`config.mk`:
```
export PLATFORM = asap7
export DESIGN_NAME = led_scan_ctrl
export DESIGN_NICKNAME = d
export VERILOG_FILES = /design/src/rtl/led_pkg.sv /design/src/rtl/LEDdecoder.sv /design/src/rtl/led_scan_ctrl.sv
export SDC_FILE = /design/constraint.sdc
export NUM_CORES = 1
export LEC_CHECK = 0
export ABC_AREA = 0
export BUFFER_PORTS_ARGS = -buffer_cell BUFx2_ASAP7_75t_R
export CORE_AREA = 2 2 12.6 12.8
export CORNER = BC
export DETAILED_ROUTE_END_ITERATION = 12
export DIE_AREA = 0 0 14.6 14.8
export GPL_ROUTABILITY_DRIVEN = 0
export PLACE_DENSITY = 0.7
export SETUP_SLACK_MARGIN = 50.0
export SKIP_LAST_GASP = 1
export SLEW_MARGIN = 20
export SYNTH_ARGS = -nofsm -noshare
export SYNTH_HDL_FRONTEND = slang
export SYNTH_SLANG_ARGS = --single-unit
```
`constraint.sdc`:
```
# times in ps, capacitances in fF
create_clock -name clk -period 610 [get_ports clk]
set_clock_uncertainty 15 [all_clocks]
set_input_delay 122 -clock clk [delete_from_list [all_inputs] [get_ports clk]]
set_output_delay 122 -clock clk [all_outputs]
set_load 2 [all_outputs]
```
`src/rtl/led_pkg.sv`:
```
// Shared constants for the LED scan display: active-low segment codes (a..g) and anode idle value.
package led_pkg;

    localparam logic [6:0] SEG_0     = 7'b0000001;
    localparam logic [6:0] SEG_1     = 7'b1001111;
    localparam logic [6:0] SEG_2     = 7'b0010010;
    localparam logic [6:0] SEG_3     = 7'b0000110;
    localparam logic [6:0] SEG_4     = 7'b1001100;
    localparam logic [6:0] SEG_5     = 7'b0100100;
    localparam logic [6:0] SEG_6     = 7'b0100000;
    localparam logic [6:0] SEG_7     = 7'b0001111;
    localparam logic [6:0] SEG_8     = 7'b0000000;
    localparam logic [6:0] SEG_9     = 7'b0000100;
    localparam logic [6:0] SEG_A     = 7'b0001000;
    localparam logic [6:0] SEG_B     = 7'b1100000;
    localparam logic [6:0] SEG_C     = 7'b0110001;
    localparam logic [6:0] SEG_D     = 7'b1000010;
    localparam logic [6:0] SEG_E     = 7'b0110000;
    localparam logic [6:0] SEG_F     = 7'b0111000;

    localparam logic [6:0] SEG_BLANK = 7'b1111111;
    localparam logic [3:0] AN_OFF    = 4'b1111;

endpackage

```
`src/rtl/LEDdecoder.sv`:
```
// Hex nibble to active-low 7-segment code (purely combinational).
module LEDdecoder
    import led_pkg::*;
(
    input  logic [3:0] hex,
    output logic [6:0] led_c
);

    always_comb begin
        led_c = SEG_BLANK;
        unique case (hex)
            4'h0: led_c = SEG_0;
            4'h1: led_c = SEG_1;
            4'h2: led_c = SEG_2;
            4'h3: led_c = SEG_3;
            4'h4: led_c = SEG_4;
            4'h5: led_c = SEG_5;
            4'h6: led_c = SEG_6;
            4'h7: led_c = SEG_7;
            4'h8: led_c = SEG_8;
            4'h9: led_c = SEG_9;
            4'hA: led_c = SEG_A;
            4'hB: led_c = SEG_B;
            4'hC: led_c = SEG_C;
            4'hD: led_c = SEG_D;
            4'hE: led_c = SEG_E;
            default: led_c = SEG_F;
        endcase
    end

endmodule

```
`src/rtl/led_scan_ctrl.sv`:
```
// Four-digit multiplexed 7-segment scanner with shadowed display data and per-slot dead time.
// Optional leading-zero blanking when LED_SCAN_LZ_BLANK_EN is defined.
module led_scan_ctrl
    import led_pkg::*;
#(
    parameter int unsigned CLK_DIV     = 20000,
    parameter int unsigned DEAD_CYCLES = 1000
) (
    input  logic        clk,
    input  logic        reset,
    input  logic        load,
    input  logic [15:0] digit_data,
    output logic [3:0]  an,
    output logic [6:0]  seg,
    output logic        frame_done
);

    localparam int unsigned      CNT_W    = $clog2(CLK_DIV);
    localparam logic [CNT_W-1:0] CNT_LAST = CNT_W'(CLK_DIV - 1);
    localparam logic [CNT_W-1:0] CNT_DEAD = CNT_W'(DEAD_CYCLES);

    logic [CNT_W-1:0] cnt, cnt_nxt;
    logic [1:0]       idx, idx_nxt;
    logic [15:0]      shadow, active, active_nxt;
    logic             slot_end, commit;
    logic [3:0]       nib_nxt;
    logic [6:0]       seg_dec_c, seg_nxt;
    logic [3:0]       an_nxt;
    logic             blank_nxt;
    logic             frame_done_nxt;

    LEDdecoder u_dec (
        .hex   (nib_nxt),
        .led_c (seg_dec_c)
    );

    // Outputs are computed from next-cycle state so an/seg come straight from flops.
    always_comb begin
        slot_end   = (cnt == CNT_LAST);
        commit     = slot_end && (idx == 2'd0);
        cnt_nxt    = slot_end ? '0 : cnt + CNT_W'(1);
        idx_nxt    = slot_end ? idx - 2'd1 : idx;
        active_nxt = commit ? shadow : active;
        nib_nxt    = 4'(active_nxt >> {idx_nxt, 2'b00});

`ifdef LED_SCAN_LZ_BLANK_EN
        unique case (idx_nxt)
            2'd3:    blank_nxt = (active_nxt[15:12] == 4'h0);
            2'd2:    blank_nxt = (active_nxt[15:8] == 8'h00);
            2'd1:    blank_nxt = (active_nxt[15:4] == 12'h000);
            default: blank_nxt = 1'b0;
        endcase
`else
        blank_nxt = 1'b0;
`endif

        seg_nxt = blank_nxt ? SEG_BLANK : seg_dec_c;
        an_nxt  = AN_OFF;
        if (!blank_nxt && (cnt_nxt >= CNT_DEAD)) begin
            an_nxt[idx_nxt] = 1'b0;
        end
        frame_done_nxt = (cnt_nxt == CNT_LAST) && (idx_nxt == 2'd0);
    end

    always_ff @(posedge clk or posedge reset) begin
        if (reset) begin
            cnt        <= '0;
            idx        <= 2'd3;
            shadow     <= '0;
            active     <= '0;
            an         <= AN_OFF;
            seg        <= SEG_BLANK;
            frame_done <= 1'b0;
        end else begin
            cnt        <= cnt_nxt;
            idx        <= idx_nxt;
            active     <= active_nxt;
            if (load) begin
                shadow <= digit_data;
            end
            an         <= an_nxt;
            seg        <= seg_nxt;
            frame_done <= frame_done_nxt;
        end
    end

endmodule

```
# Word level (Yosys, flattened, before mapping)
# Memories as Yosys holds them, arrays and structs flattened. A register that Yosys moved wholly into a read port is not among the register bits.
# Index checks and enable logic that the tools add are counted.
dict set report op_classes {
  bitwise 1
  magnitude_cmp 3
  n_mux 6
  n_reduce_logical 5
  add_sub_neg 2
  eq_ne 2
  n_shift 1
}
# cell n
set op_table {}
lappend op_table {{$eq A15 B15 Y1 const B} 2}
lappend op_table {{$mux W16} 1}
lappend op_table {{$shr A16 B4 Y4} 1}
lappend op_table {{$add A15 B1 Y15 const B} 1}
lappend op_table {{$ge A15 B10 Y1 const B} 1}
lappend op_table {{$mux W15} 1}
lappend op_table {{$logic_not A2 Y1} 2}
lappend op_table {{$mux W4} 1}
lappend op_table {{$not A4 Y4} 1}
lappend op_table {{$logic_and A1 B1 Y1} 3}
lappend op_table {{$lt A2 B3 Y1 const B} 1}
lappend op_table {{$demux W1 S2} 1}
lappend op_table {{$ge A2 B1 Y1 const B} 1}
lappend op_table {{$mux W2} 1}
lappend op_table {{$sub A2 B1 Y2 const B} 1}
lappend op_table {{$mux W1} 1}
dict set report word_totals {
  mem_count 1
  wordCells 27
  register_bits 54
  romBits 112
}
# memory depth width rd rd_clocked_by_memory_dff wr line_no
set mem_list {}
lappend mem_list {{(no name shown)} 16 7 1 1 0 LEDdecoder.sv:11} ;# unique case (hex)

# Longest topological paths before layout
# Gate-level depths: netlist of run 1.
dict set report depth {
  word_depth 8
  ltp_mapped 9
}

# Hierarchy
# Synthesis of run 1 repeated with hierarchy kept, for this count alone.
dict set report unflattened {
  hier_cells 287
  hier_area_um2 45.431
}
# mod seq_area_each_um2 cells_per_inst area_per_inst_um2 n_inst
set modules_own_cells {}
lappend modules_own_cells {led_scan_ctrl 23.124 252 41.801 1}
lappend modules_own_cells {LEDdecoder 0.000 35 3.630 1}

# Least setup slack after synthesis of run 1
# No wires, ideal clock.
dict set report synth_timing {
  path_type {reg2reg}
  from {register cnt[0]}
  to {register seg[6]}
  arrival_time_ps 284.3
  stages_incl_launch_ff 9
  synth_period_minus_slack_ps 314.0
  setup_time_ps 14.7
  t_required_ps 580.3
  slack_ps 296.0
  path_buffers 1
  cell_sequence {DFFASRHQNx1 OR4x1 OR5x2 BUFx6f OR5x1 OA211x2 NAND2x2 AND4x1 AO211x2}
}
dict set report synth_via {
  elab_chain_cells 4
  elab_cells_between_ends 5
}
# item line_no
set synth_rtl {}
lappend synth_rtl {{start, declared} led_scan_ctrl.sv:22} ;# logic [CNT_W-1:0] cnt, cnt_nxt;
lappend synth_rtl {{start signal, assigned} led_scan_ctrl.sv:75} ;# cnt <= cnt_nxt;
lappend synth_rtl {{$eq A15 B15 Y1 *} led_scan_ctrl.sv:39} ;# slot_end = (cnt == CNT_LAST);
lappend synth_rtl {{$logic_and A1 B1 Y1} led_scan_ctrl.sv:40} ;# commit = slot_end && (idx == 2'd0);
lappend synth_rtl {{$mux W16} led_scan_ctrl.sv:43} ;# active_nxt = commit ? shadow : active;
lappend synth_rtl {{$shr A16 B4 Y4 *} led_scan_ctrl.sv:44} ;# nib_nxt = 4'(active_nxt >> {idx_nxt, 2'b00});
lappend synth_rtl {{end, declared} led_scan_ctrl.sv:14} ;# output logic [6:0] seg,
# Mark *: on every way between the ends. The rest lies on a longest branch, timed or not.
# A chain may end at the register's enable or synchronous reset.

# Worst setup path after layout of run 1
# Same ends and word-level chain as after synthesis.

==> impl_metrics.ini, run 1 <==
[timing]
tns_ps = 0
maxSlewHeadroom = 0.412
max_freq_mhz = 2910
period_minus_slack_ps = 344
worstMarginPinSlew_ps = 188
hold_viol = 0
rsz0062_at_grt = false
post-route-period-util = 0.564
drv_slew = 0
finalSetupViolCount = 0

[cts]
cts.htree.levels = 3
root_buffer = BUFx2
cts_resized = 0
cts_tree = built
clk_pin_slew_worst_paths_ps = 21
cts_hold_buf = 0
postCtsSetupRepairBufs = 0
clock-sinks = 61
insertion_delay_ps = 45
cts-buffers-inserted = 9
clk_path_buf_depth = 2

[placement]
dpl.hpwl_um = 600
io_buffers = 30

[synth]
yosys_most_used_dff = DFFASRHQNx1
syn_area_um2 = 49.0
synth_area_per_cell_um2 = 0.149
yosysSeqAreaShare = 0.472
synthArstFlopShare = 1.00
ys_ff_latch = 61
ys_types = 41
ys.warnings.count = 1
syn_inst = 328

[global_route]
grt_pass1_vias = 2827
track_usage = 0.0474
grt_pass1_wl_um = 1340
grt_start_max_net_pins = 35
grt_overflow_total = 0

[floorplan]
num_io_pins = 31
coreArea_um2 = 111
die_w_um = 14.6
rows = 39
die-area_um2 = 216
die_h_um = 14.8
initial_utilization = 0.442

[drt]
wl_m4_um = 84
drt-m2-wl_um = 330
top_layer_used = M5
drtIter0Drc = 62
vias = 3142
drc = 0
routedWlPerCell_um = 1.62
drtPass1Iterations = 3
routed_wl_um = 802
antenna_left = 0
wl_m3_um = 368
vias_per_cell = 6.33

[cells_and_area]
drive_above_1_share = 0.304
final_nets = 434
post-route-util = 0.504
syn2layout_area_growth_pct = 14.0
antenna_cells = 0

[power_and_ir_drop]
p_leak_nw = 28.3
totalPowerFinal_mw = 0.219
power.density_nw_per_um2 = 3920
ir_drop_mv = 1.64

[hold_path]
hold_depth = 1
holdCritPathClass = flop to flop

[worst_setup_path]
cp.arrival_ps = 360
worstSetupPathType = flop to flop
cp-end-kind = flop
regToRegSetupSlack_ps = 266
r2r_cells = 7
cp_max_fo = 15
cp_data_required_time_ps = 626
start_kind = flop

[job]
drv_cap = 0

[status]
outcome = finished clean
## critical path: stages (launching register included)
cell,delay [ps]
DFFASRHQNx1,61
OR4x1,39
OR5x2,62
OR2x2,37
OA211x2,30
NAND3x1,29
AND4x1,30
AO211x2,19
## Yosys cell counts, types with 2 or more instances
master,instances,share of area
AOI21x1,6,0.014
NAND3x1,2,0.0065
OA211x2,7,0.017
AO21x1,4,0.0071
DFFASRHQNx1,61,0.47
INVx1,39,0.035
AND2x2,14,0.025
BUFx2,8,0.012
OR3x1,15,0.027
OR3x2,3,0.0063
AND5x1,4,0.0095
AND4x1,8,0.017
AOI22x1,2,0.0060
BUFx8,3,0.011
OR5x1,6,0.014
OR2x2,5,0.0089
NOR2x1,8,0.014
OR4x1,3,0.0063
OAI21x1,6,0.014
XOR2x2,4,0.013
OA21x2,31,0.065
XNOR2x2,7,0.023
AND3x1,27,0.048
AOI211x1,5,0.018
NAND2x1,29,0.052
OAI22x1,4,0.012
BUFx6f,3,0.0089
## per-stage QoR
step | setup slack [ps] | hold slack (ps) | cell area, um^2 | instances
floorplan | 296 | 22.7 | 51.6 | 388
global placement | 280 | 24.0 | 54.5 | 482
detailed placement | 274 | 25.3 | 54.5 | 482
CTS | 270 | 25.5 | 55.8 | 496
global route | 260 | 26.8 | 55.8 | 496
finish | 266 | 24.5 | 55.8 | 496
## flip-flops by register name, summed over array words and instances, names as in the netlist
register	cells
shadow	16
seg	7
an	4
idx	2
active	16
frame_done	1
cnt	15
## routing by layer
metal	GRT usage	vias to the layer above
M4	0.0243	15
M3	0.0855	148
M7	0	-
M5	0.0180	0
M2	0.106	1739
M1	-	1240
M6	0	0
## cell type report
type / instances / area [um^2]
clock buffers: 13 / 1.25
clock inverters: 1 / 0.0729
fillers: 577 / 55.0
inverters: 39 / 1.72
multi-input cells: 211 / 22.4
flip-flops and latches: 61 / 23.1
well taps: 78 / 2.27
tie cells: 61 / 2.67
repair buffers: 32 / 2.36
## power breakdown
group	switching, mW	internal [mW]
sequential	0.00335	0.103
combinational	0.0106	0.00709
clock	0.0501	0.0444
total	0.0640	0.155
## placed cells by master (no fill, tap or decap), types with 14 or more instances in the layout
cell type and instances:
INVx1 38, OA21x2 31, NAND2x1 29, BUFx2 40
AND3x1 27, AND2x2 14, TIEHIx1 61, DFFASRHQNx1 61
OR3x1 15
## logic make-up after synthesis
family / after synthesis / share of synthesized area
adders and majority gates: 1 / 0.00268
AOI/OAI and AO/OA: 68 / 0.164
buffers and inverters: 55 / 0.0705
and+or+nand+nor: 131 / 0.254
DFF: 61 / 0.472
xor gates and xnor gates: 11 / 0.0360
other: 1 / 0.000893
## final timing paths
kind	start	end
setup / recovery	cnt[0]$_DFF_PP0_	seg[6]$_DFF_PP1_
min in group asynchronous	reset	shadow[3]$_DFFE_PP0P_
hold reg to reg	active[14]$_DFF_PP0_	active[14]$_DFF_PP0_
hold / removal	active[14]$_DFF_PP0_	active[14]$_DFF_PP0_
setup reg to reg	cnt[0]$_DFF_PP0_	seg[6]$_DFF_PP1_
max in group asynchronous	reset	an[1]$_DFF_PP1_
Power figures use the tool's default switching activity.
==> run 2, diff against run 1 <==
Clock period 610 ps to 343 ps, I/O delays scaled along.
==> run 2 against run 1 <==
Net effect: global-route usage grew 0.091 points; highest routed layer unchanged; die area is the same; via count is 1.7% higher; critical path type unchanged; clock power increased by 98%.
==> impl_metrics.ini, run 2 (same netlist as run 1, synthesis figures left out) <==
[cells_and_area]
regArea_um2 = 23.1
final_cell_area_um2 = 58.5
multi_input_area_um2 = 23.2
post-route-util = 0.528
syn2layout_area_growth_pct = 19.5
antenna_cells = 0
final_nets = 454
largestRegisters = active: 16 flops, shadow: 16 flops, cnt: 15 flops
fillCellCount = 609
drive_above_1_share = 0.353
final_cell_mix = DFFASRHQNx1, TIEHIx1, BUFx2

[drt]
routedWlPerCell_um = 1.57
drtPass1Iterations = 3
vias = 3194
antenna_left = 0
routed_wl_um = 813
drtIter0Drc = 68
drc = 0
vias_per_cell = 6.18

[timing]
max_freq_mhz = 3480
rsz0062_at_grt = false
tns_ps = 0
maxSlewHeadroom = 0.685
hold_viol = 0
finalSetupViolCount = 0
worstMarginPinSlew_ps = 101
period_minus_slack_ps = 287
post-route-period-util = 0.838
drv_slew = 0
hold_ws_ps = 18.7

[global_route]
grt_pass1_wl_um = 1370
grt_overflow_total = 0
grt_pass1_vias = 2972
track_usage = 0.0483
grt_start_max_net_pins = 44

[cts]
clk_path_buf_depth = 2
root_buffer = BUFx2
cts-buffers-inserted = 9
insertion_delay_ps = 44
cts_tree = built
clock-sinks = 61
clk_pin_slew_worst_paths_ps = 21
cts.htree.levels = 3

[power_and_ir_drop]
p_switching_mw = 0.114
seqPwrFrac = 0.465
p_leak_nw = 32.4
power_frac_clock = 0.459
switching_share = 0.280
p_int_mw = 0.294
ir_drop_mv = 2.31
power.density_nw_per_um2 = 6960
totalPowerFinal_mw = 0.408
combPwrFrac = 0.076

[status]
outcome = finished clean

[floorplan]
die-area_um2 = 216
num_io_pins = 31
rows = 39
die_h_um = 14.8
die_w_um = 14.6
coreArea_um2 = 111
initial_utilization = 0.442

[worst_setup_path]
cp_max_fo = 6
rr_startpoint = cnt[3]$_DFF_PP0_
cpMostUsedCell = AND5x1
regToRegSetupSlack_ps = 56
crit_buf_inv = 2
cp_data_required_time_ps = 359
crit_slowest_cell = OR5x2
crit_family = simple AND/OR/NAND/NOR gates
cp_cell_sequence = BUFx3, OR5x2, OR4x1, OA21x2, OR3x1, INVx1, AND5x1, AND5x1
start_kind = flop
r2r_cells = 8
slowest_delay_ps = 48
worstSetupPathType = flop to flop
cp.arrival_ps = 304
cp-end-kind = flop
timing.rr.end = frame_done$_DFF_PP0_

[placement]
io_buffers = 30
dpl.hpwl_um = 612
place_area_um2 = 55.2

[hold_path]
holdCritPathClass = primary input to asynchronous set/reset pin

[job]
drv_cap = 0
-- run 2: cell type report --
cell class,instances,area share
Multi-Input combinational cell,212,0.396
Tap cell,78,0.0389
Inverter,39,0.0294
Sequential cell,61,0.395
Timing Repair Buffer,51,0.0697
Clock buffer,15,0.0259
Tie cell,61,0.0456
-- run 2: worst register-to-register path, delay by kind of cell (launching register included) --
kind	cells	stage delay [ps]
buf+inv	2	29
simple gates	5	165
compound gates	1	19
flops	1	47
-- run 2: metal layers --
| metal | global-route usage | routed length (um) | up-vias |
|---|---|---|---|
| M1 | - | - | 1280 |
| M2 | 0.105 | 320 | 1772 |
| M3 | 0.0930 | 392 | 129 |
| M4 | 0.0267 | 90 | 13 |
| M5 | 0.0125 | 10 | 0 |
| M6 | 0 | 0 | 0 |
| M7 | 0 | 0 | - |
-- run 2: how the worst max path moves through the flow --
stage | start | end | depth (start not counted)
2_1_floorplan | cnt[0]$_DFF_PP0_ | seg[6]$_DFF_PP1_ | 8
3_5_place_dp | cnt[1]$_DFF_PP0_ | seg[6]$_DFF_PP1_ | 7
4_1_cts | cnt[5]$_DFF_PP0_ | seg[6]$_DFF_PP1_ | 7
6_report | cnt[3]$_DFF_PP0_ | frame_done$_DFF_PP0_ | 8
3_3_place_gp | cnt[1]$_DFF_PP0_ | seg[6]$_DFF_PP1_ | 7
5_1_grt | cnt[3]$_DFF_PP0_ | an[0]$_DFF_PP1_ | 8
-- run 2: through the flow --
step,std cells,worst slack [ps]
2_1_floorplan,388,35.7
3_3_place_gp,488,41.2
3_5_place_dp,488,36.9
4_1_cts,514,51.0
5_1_grt,517,50.2
6_report,517,55.6
-- run 2: power groups by stage --
stage          registers [mW]  clock network [mW]  logic, mW
6_report                0.189               0.187     0.0312
5_1_grt                 0.190               0.199     0.0333
4_1_cts                 0.190               0.190     0.0312
3_5_place_dp            0.195                   0     0.0311
3_3_place_gp            0.195                   0     0.0309
2_1_floorplan           0.195                   0     0.0249
-- run 2: timing repair --
item,4_1_cts,5_1_grt
setup buffers,10,3
gates resized for setup,9,2
hold buffers,0,0
pin swaps,4,2
endpoints found under the setup margin,7,5
gates cloned,1,0
==> run 3, diff against run 2 <==
Clock period 343 ps to 290 ps, I/O delays scaled along.
==> run 3 against run 2 <==
Net effect: register-to-register slack got worse by 48 ps; clock-buffer cell count shrank 1; clock power increased by 21%; worst setup slack lost 48 ps; non-clock buffer count is 21 higher; sequential share of layout area down 1.7 points; first-iteration DRC count grew 1.5%; hold slack worse by 9.8 ps; combinational power rose by 20%; sequential cell count unchanged; highest routed layer unchanged.
==> impl_metrics.ini, run 3 (same netlist as run 1, synthesis figures left out) <==
[timing]
period_minus_slack_ps = 282
rsz0062_at_grt = true
finalSetupViolCount = 0
max_freq_mhz = 3540
worstMarginPinSlew_ps = 133
drv_slew = 0
hold_viol = 0
post-route-period-util = 0.974
maxSlewHeadroom = 0.584

[drt]
vias_per_cell = 6.25
wl_m4_um = 73
drt-m2-wl_um = 345
routedWlPerCell_um = 1.61
drtIter0Drc = 69
antenna_left = 0
drc = 0
drtPass1Iterations = 3
routed_wl_um = 872
wl_m3_um = 434
vias = 3374

[cts]
clk_path_buf_depth = 2
clock-sinks = 61
cts_tree = built
root_buffer = BUFx2
cts.htree.levels = 3
clk_pin_slew_worst_paths_ps = 21
insertion_delay_ps = 45
cts-buffers-inserted = 9

[global_route]
grt_start_max_net_pins = 35
grtUsagem4 = 0.0217
grt_pass1_vias = 3028
track_usage = 0.0509
grt_overflow_total = 0
grt_pass1_wl_um = 1440
busiest_layer = M2
grt_use_m3 = 0.0999
use_m2 = 0.110

[worst_setup_path]
cp.arrival_ps = 299
start_kind = flop
cp-end-kind = flop
cp_max_fo = 7
cp_data_required_time_ps = 306
worstSetupPathType = flop to flop
regToRegSetupSlack_ps = 8

[floorplan]
rows = 39
die_w_um = 14.6
die-area_um2 = 216
num_io_pins = 31
initial_utilization = 0.442
die_h_um = 14.8
coreArea_um2 = 111

[cells_and_area]
regArea_um2 = 23.1
drive_above_1_share = 0.390
syn2layout_area_growth_pct = 24.9
fillCellCount = 594
instances_no_fill = 540
antenna_cells = 0
largestRegisters = active: 16 flops, shadow: 16 flops, cnt: 15 flops
final_nets = 478
final_cell_mix = DFFASRHQNx1, TIEHIx1, BUFx2
multi_input_area_um2 = 23.7

[hold_path]
holdCritPathClass = primary input to flop

[power_and_ir_drop]
totalPowerFinal_mw = 0.489
p_leak_nw = 36.4
power.density_nw_per_um2 = 7980
ir_drop_mv = 2.58

[placement]
dp_cells = 501
io_buffers = 30
dpl.hpwl_um = 642

[job]
drv_cap = 0

[status]
outcome = finished clean
## run 3: cell type report
cell class	instances	area share
Clock buffer	14	0.0253
Tap cell	78	0.0372
Multi-Input combinational cell	215	0.388
Sequential cell	61	0.378
Timing Repair Buffer	72	0.100
Tie cell	61	0.0436
Inverter	39	0.0281
## run 3: final timing paths
check,startpoint,end,cells after the start
min,digit_data[3],shadow[3]$_DFFE_PP0P_,2
max in group asynchronous,reset,active[12]$_DFF_PP0_,3
min reg2reg,active[13]$_DFF_PP0_,active[13]$_DFF_PP0_,1
min in group asynchronous,reset,shadow[7]$_DFFE_PP0P_,2
max,cnt[3]$_DFF_PP0_,seg[6]$_DFF_PP1_,7
max reg2reg,cnt[3]$_DFF_PP0_,seg[6]$_DFF_PP1_,7
## run 3: what timing repair did
action,CTS,global route
hold buffers,0,0
endpoints found under the setup margin,28,21
setup buffers,13,6
resized for setup,19,3
gates cloned,5,1
pin swaps,18,23
## run 3: layer usage
layer / part of all wire / up-vias
M4: 0.084 / 15
M6: 0 / 0
M2: 0.40 / 1880
M3: 0.50 / 145
M1: - / 1334
M5: 0.021 / 0
M7: 0 / -
## run 3: per-stage QoR
stage | TNS (ps) | area, um^2 | worst slack (ps) | util | hold WS (ps)
after floorplan | -51.0 | 51.9 | -17.1 | - | 22.7
after global placement | 0 | 56.4 | 3.87 | 0.509 | 24.0
after detailed placement | -3.12 | 56.4 | -1.96 | 0.509 | 24.3
after CTS | 0 | 60.5 | 4.65 | 0.546 | 7.92
after global routing | 0 | 61.2 | 3.58 | 0.552 | 4.56
final | 0 | 61.2 | 7.60 | 0.552 | 8.87
## run 3: critical path: stages (launching register included)
cell and delay [ps]:
DFFASRHQNx1 46, OR4x1 31, OR5x2 42, OR5x1 35, OA211x2 32, NAND3x2 19
AND4x1 28, AO211x2 20
## run 3: report_power, final
| part | internal, mW | switching (mW) |
|---|---|---|
| sequential | 0.217 | 0.00708 |
| combinational | 0.0150 | 0.0224 |
| clock | 0.122 | 0.105 |
| total | 0.354 | 0.134 |
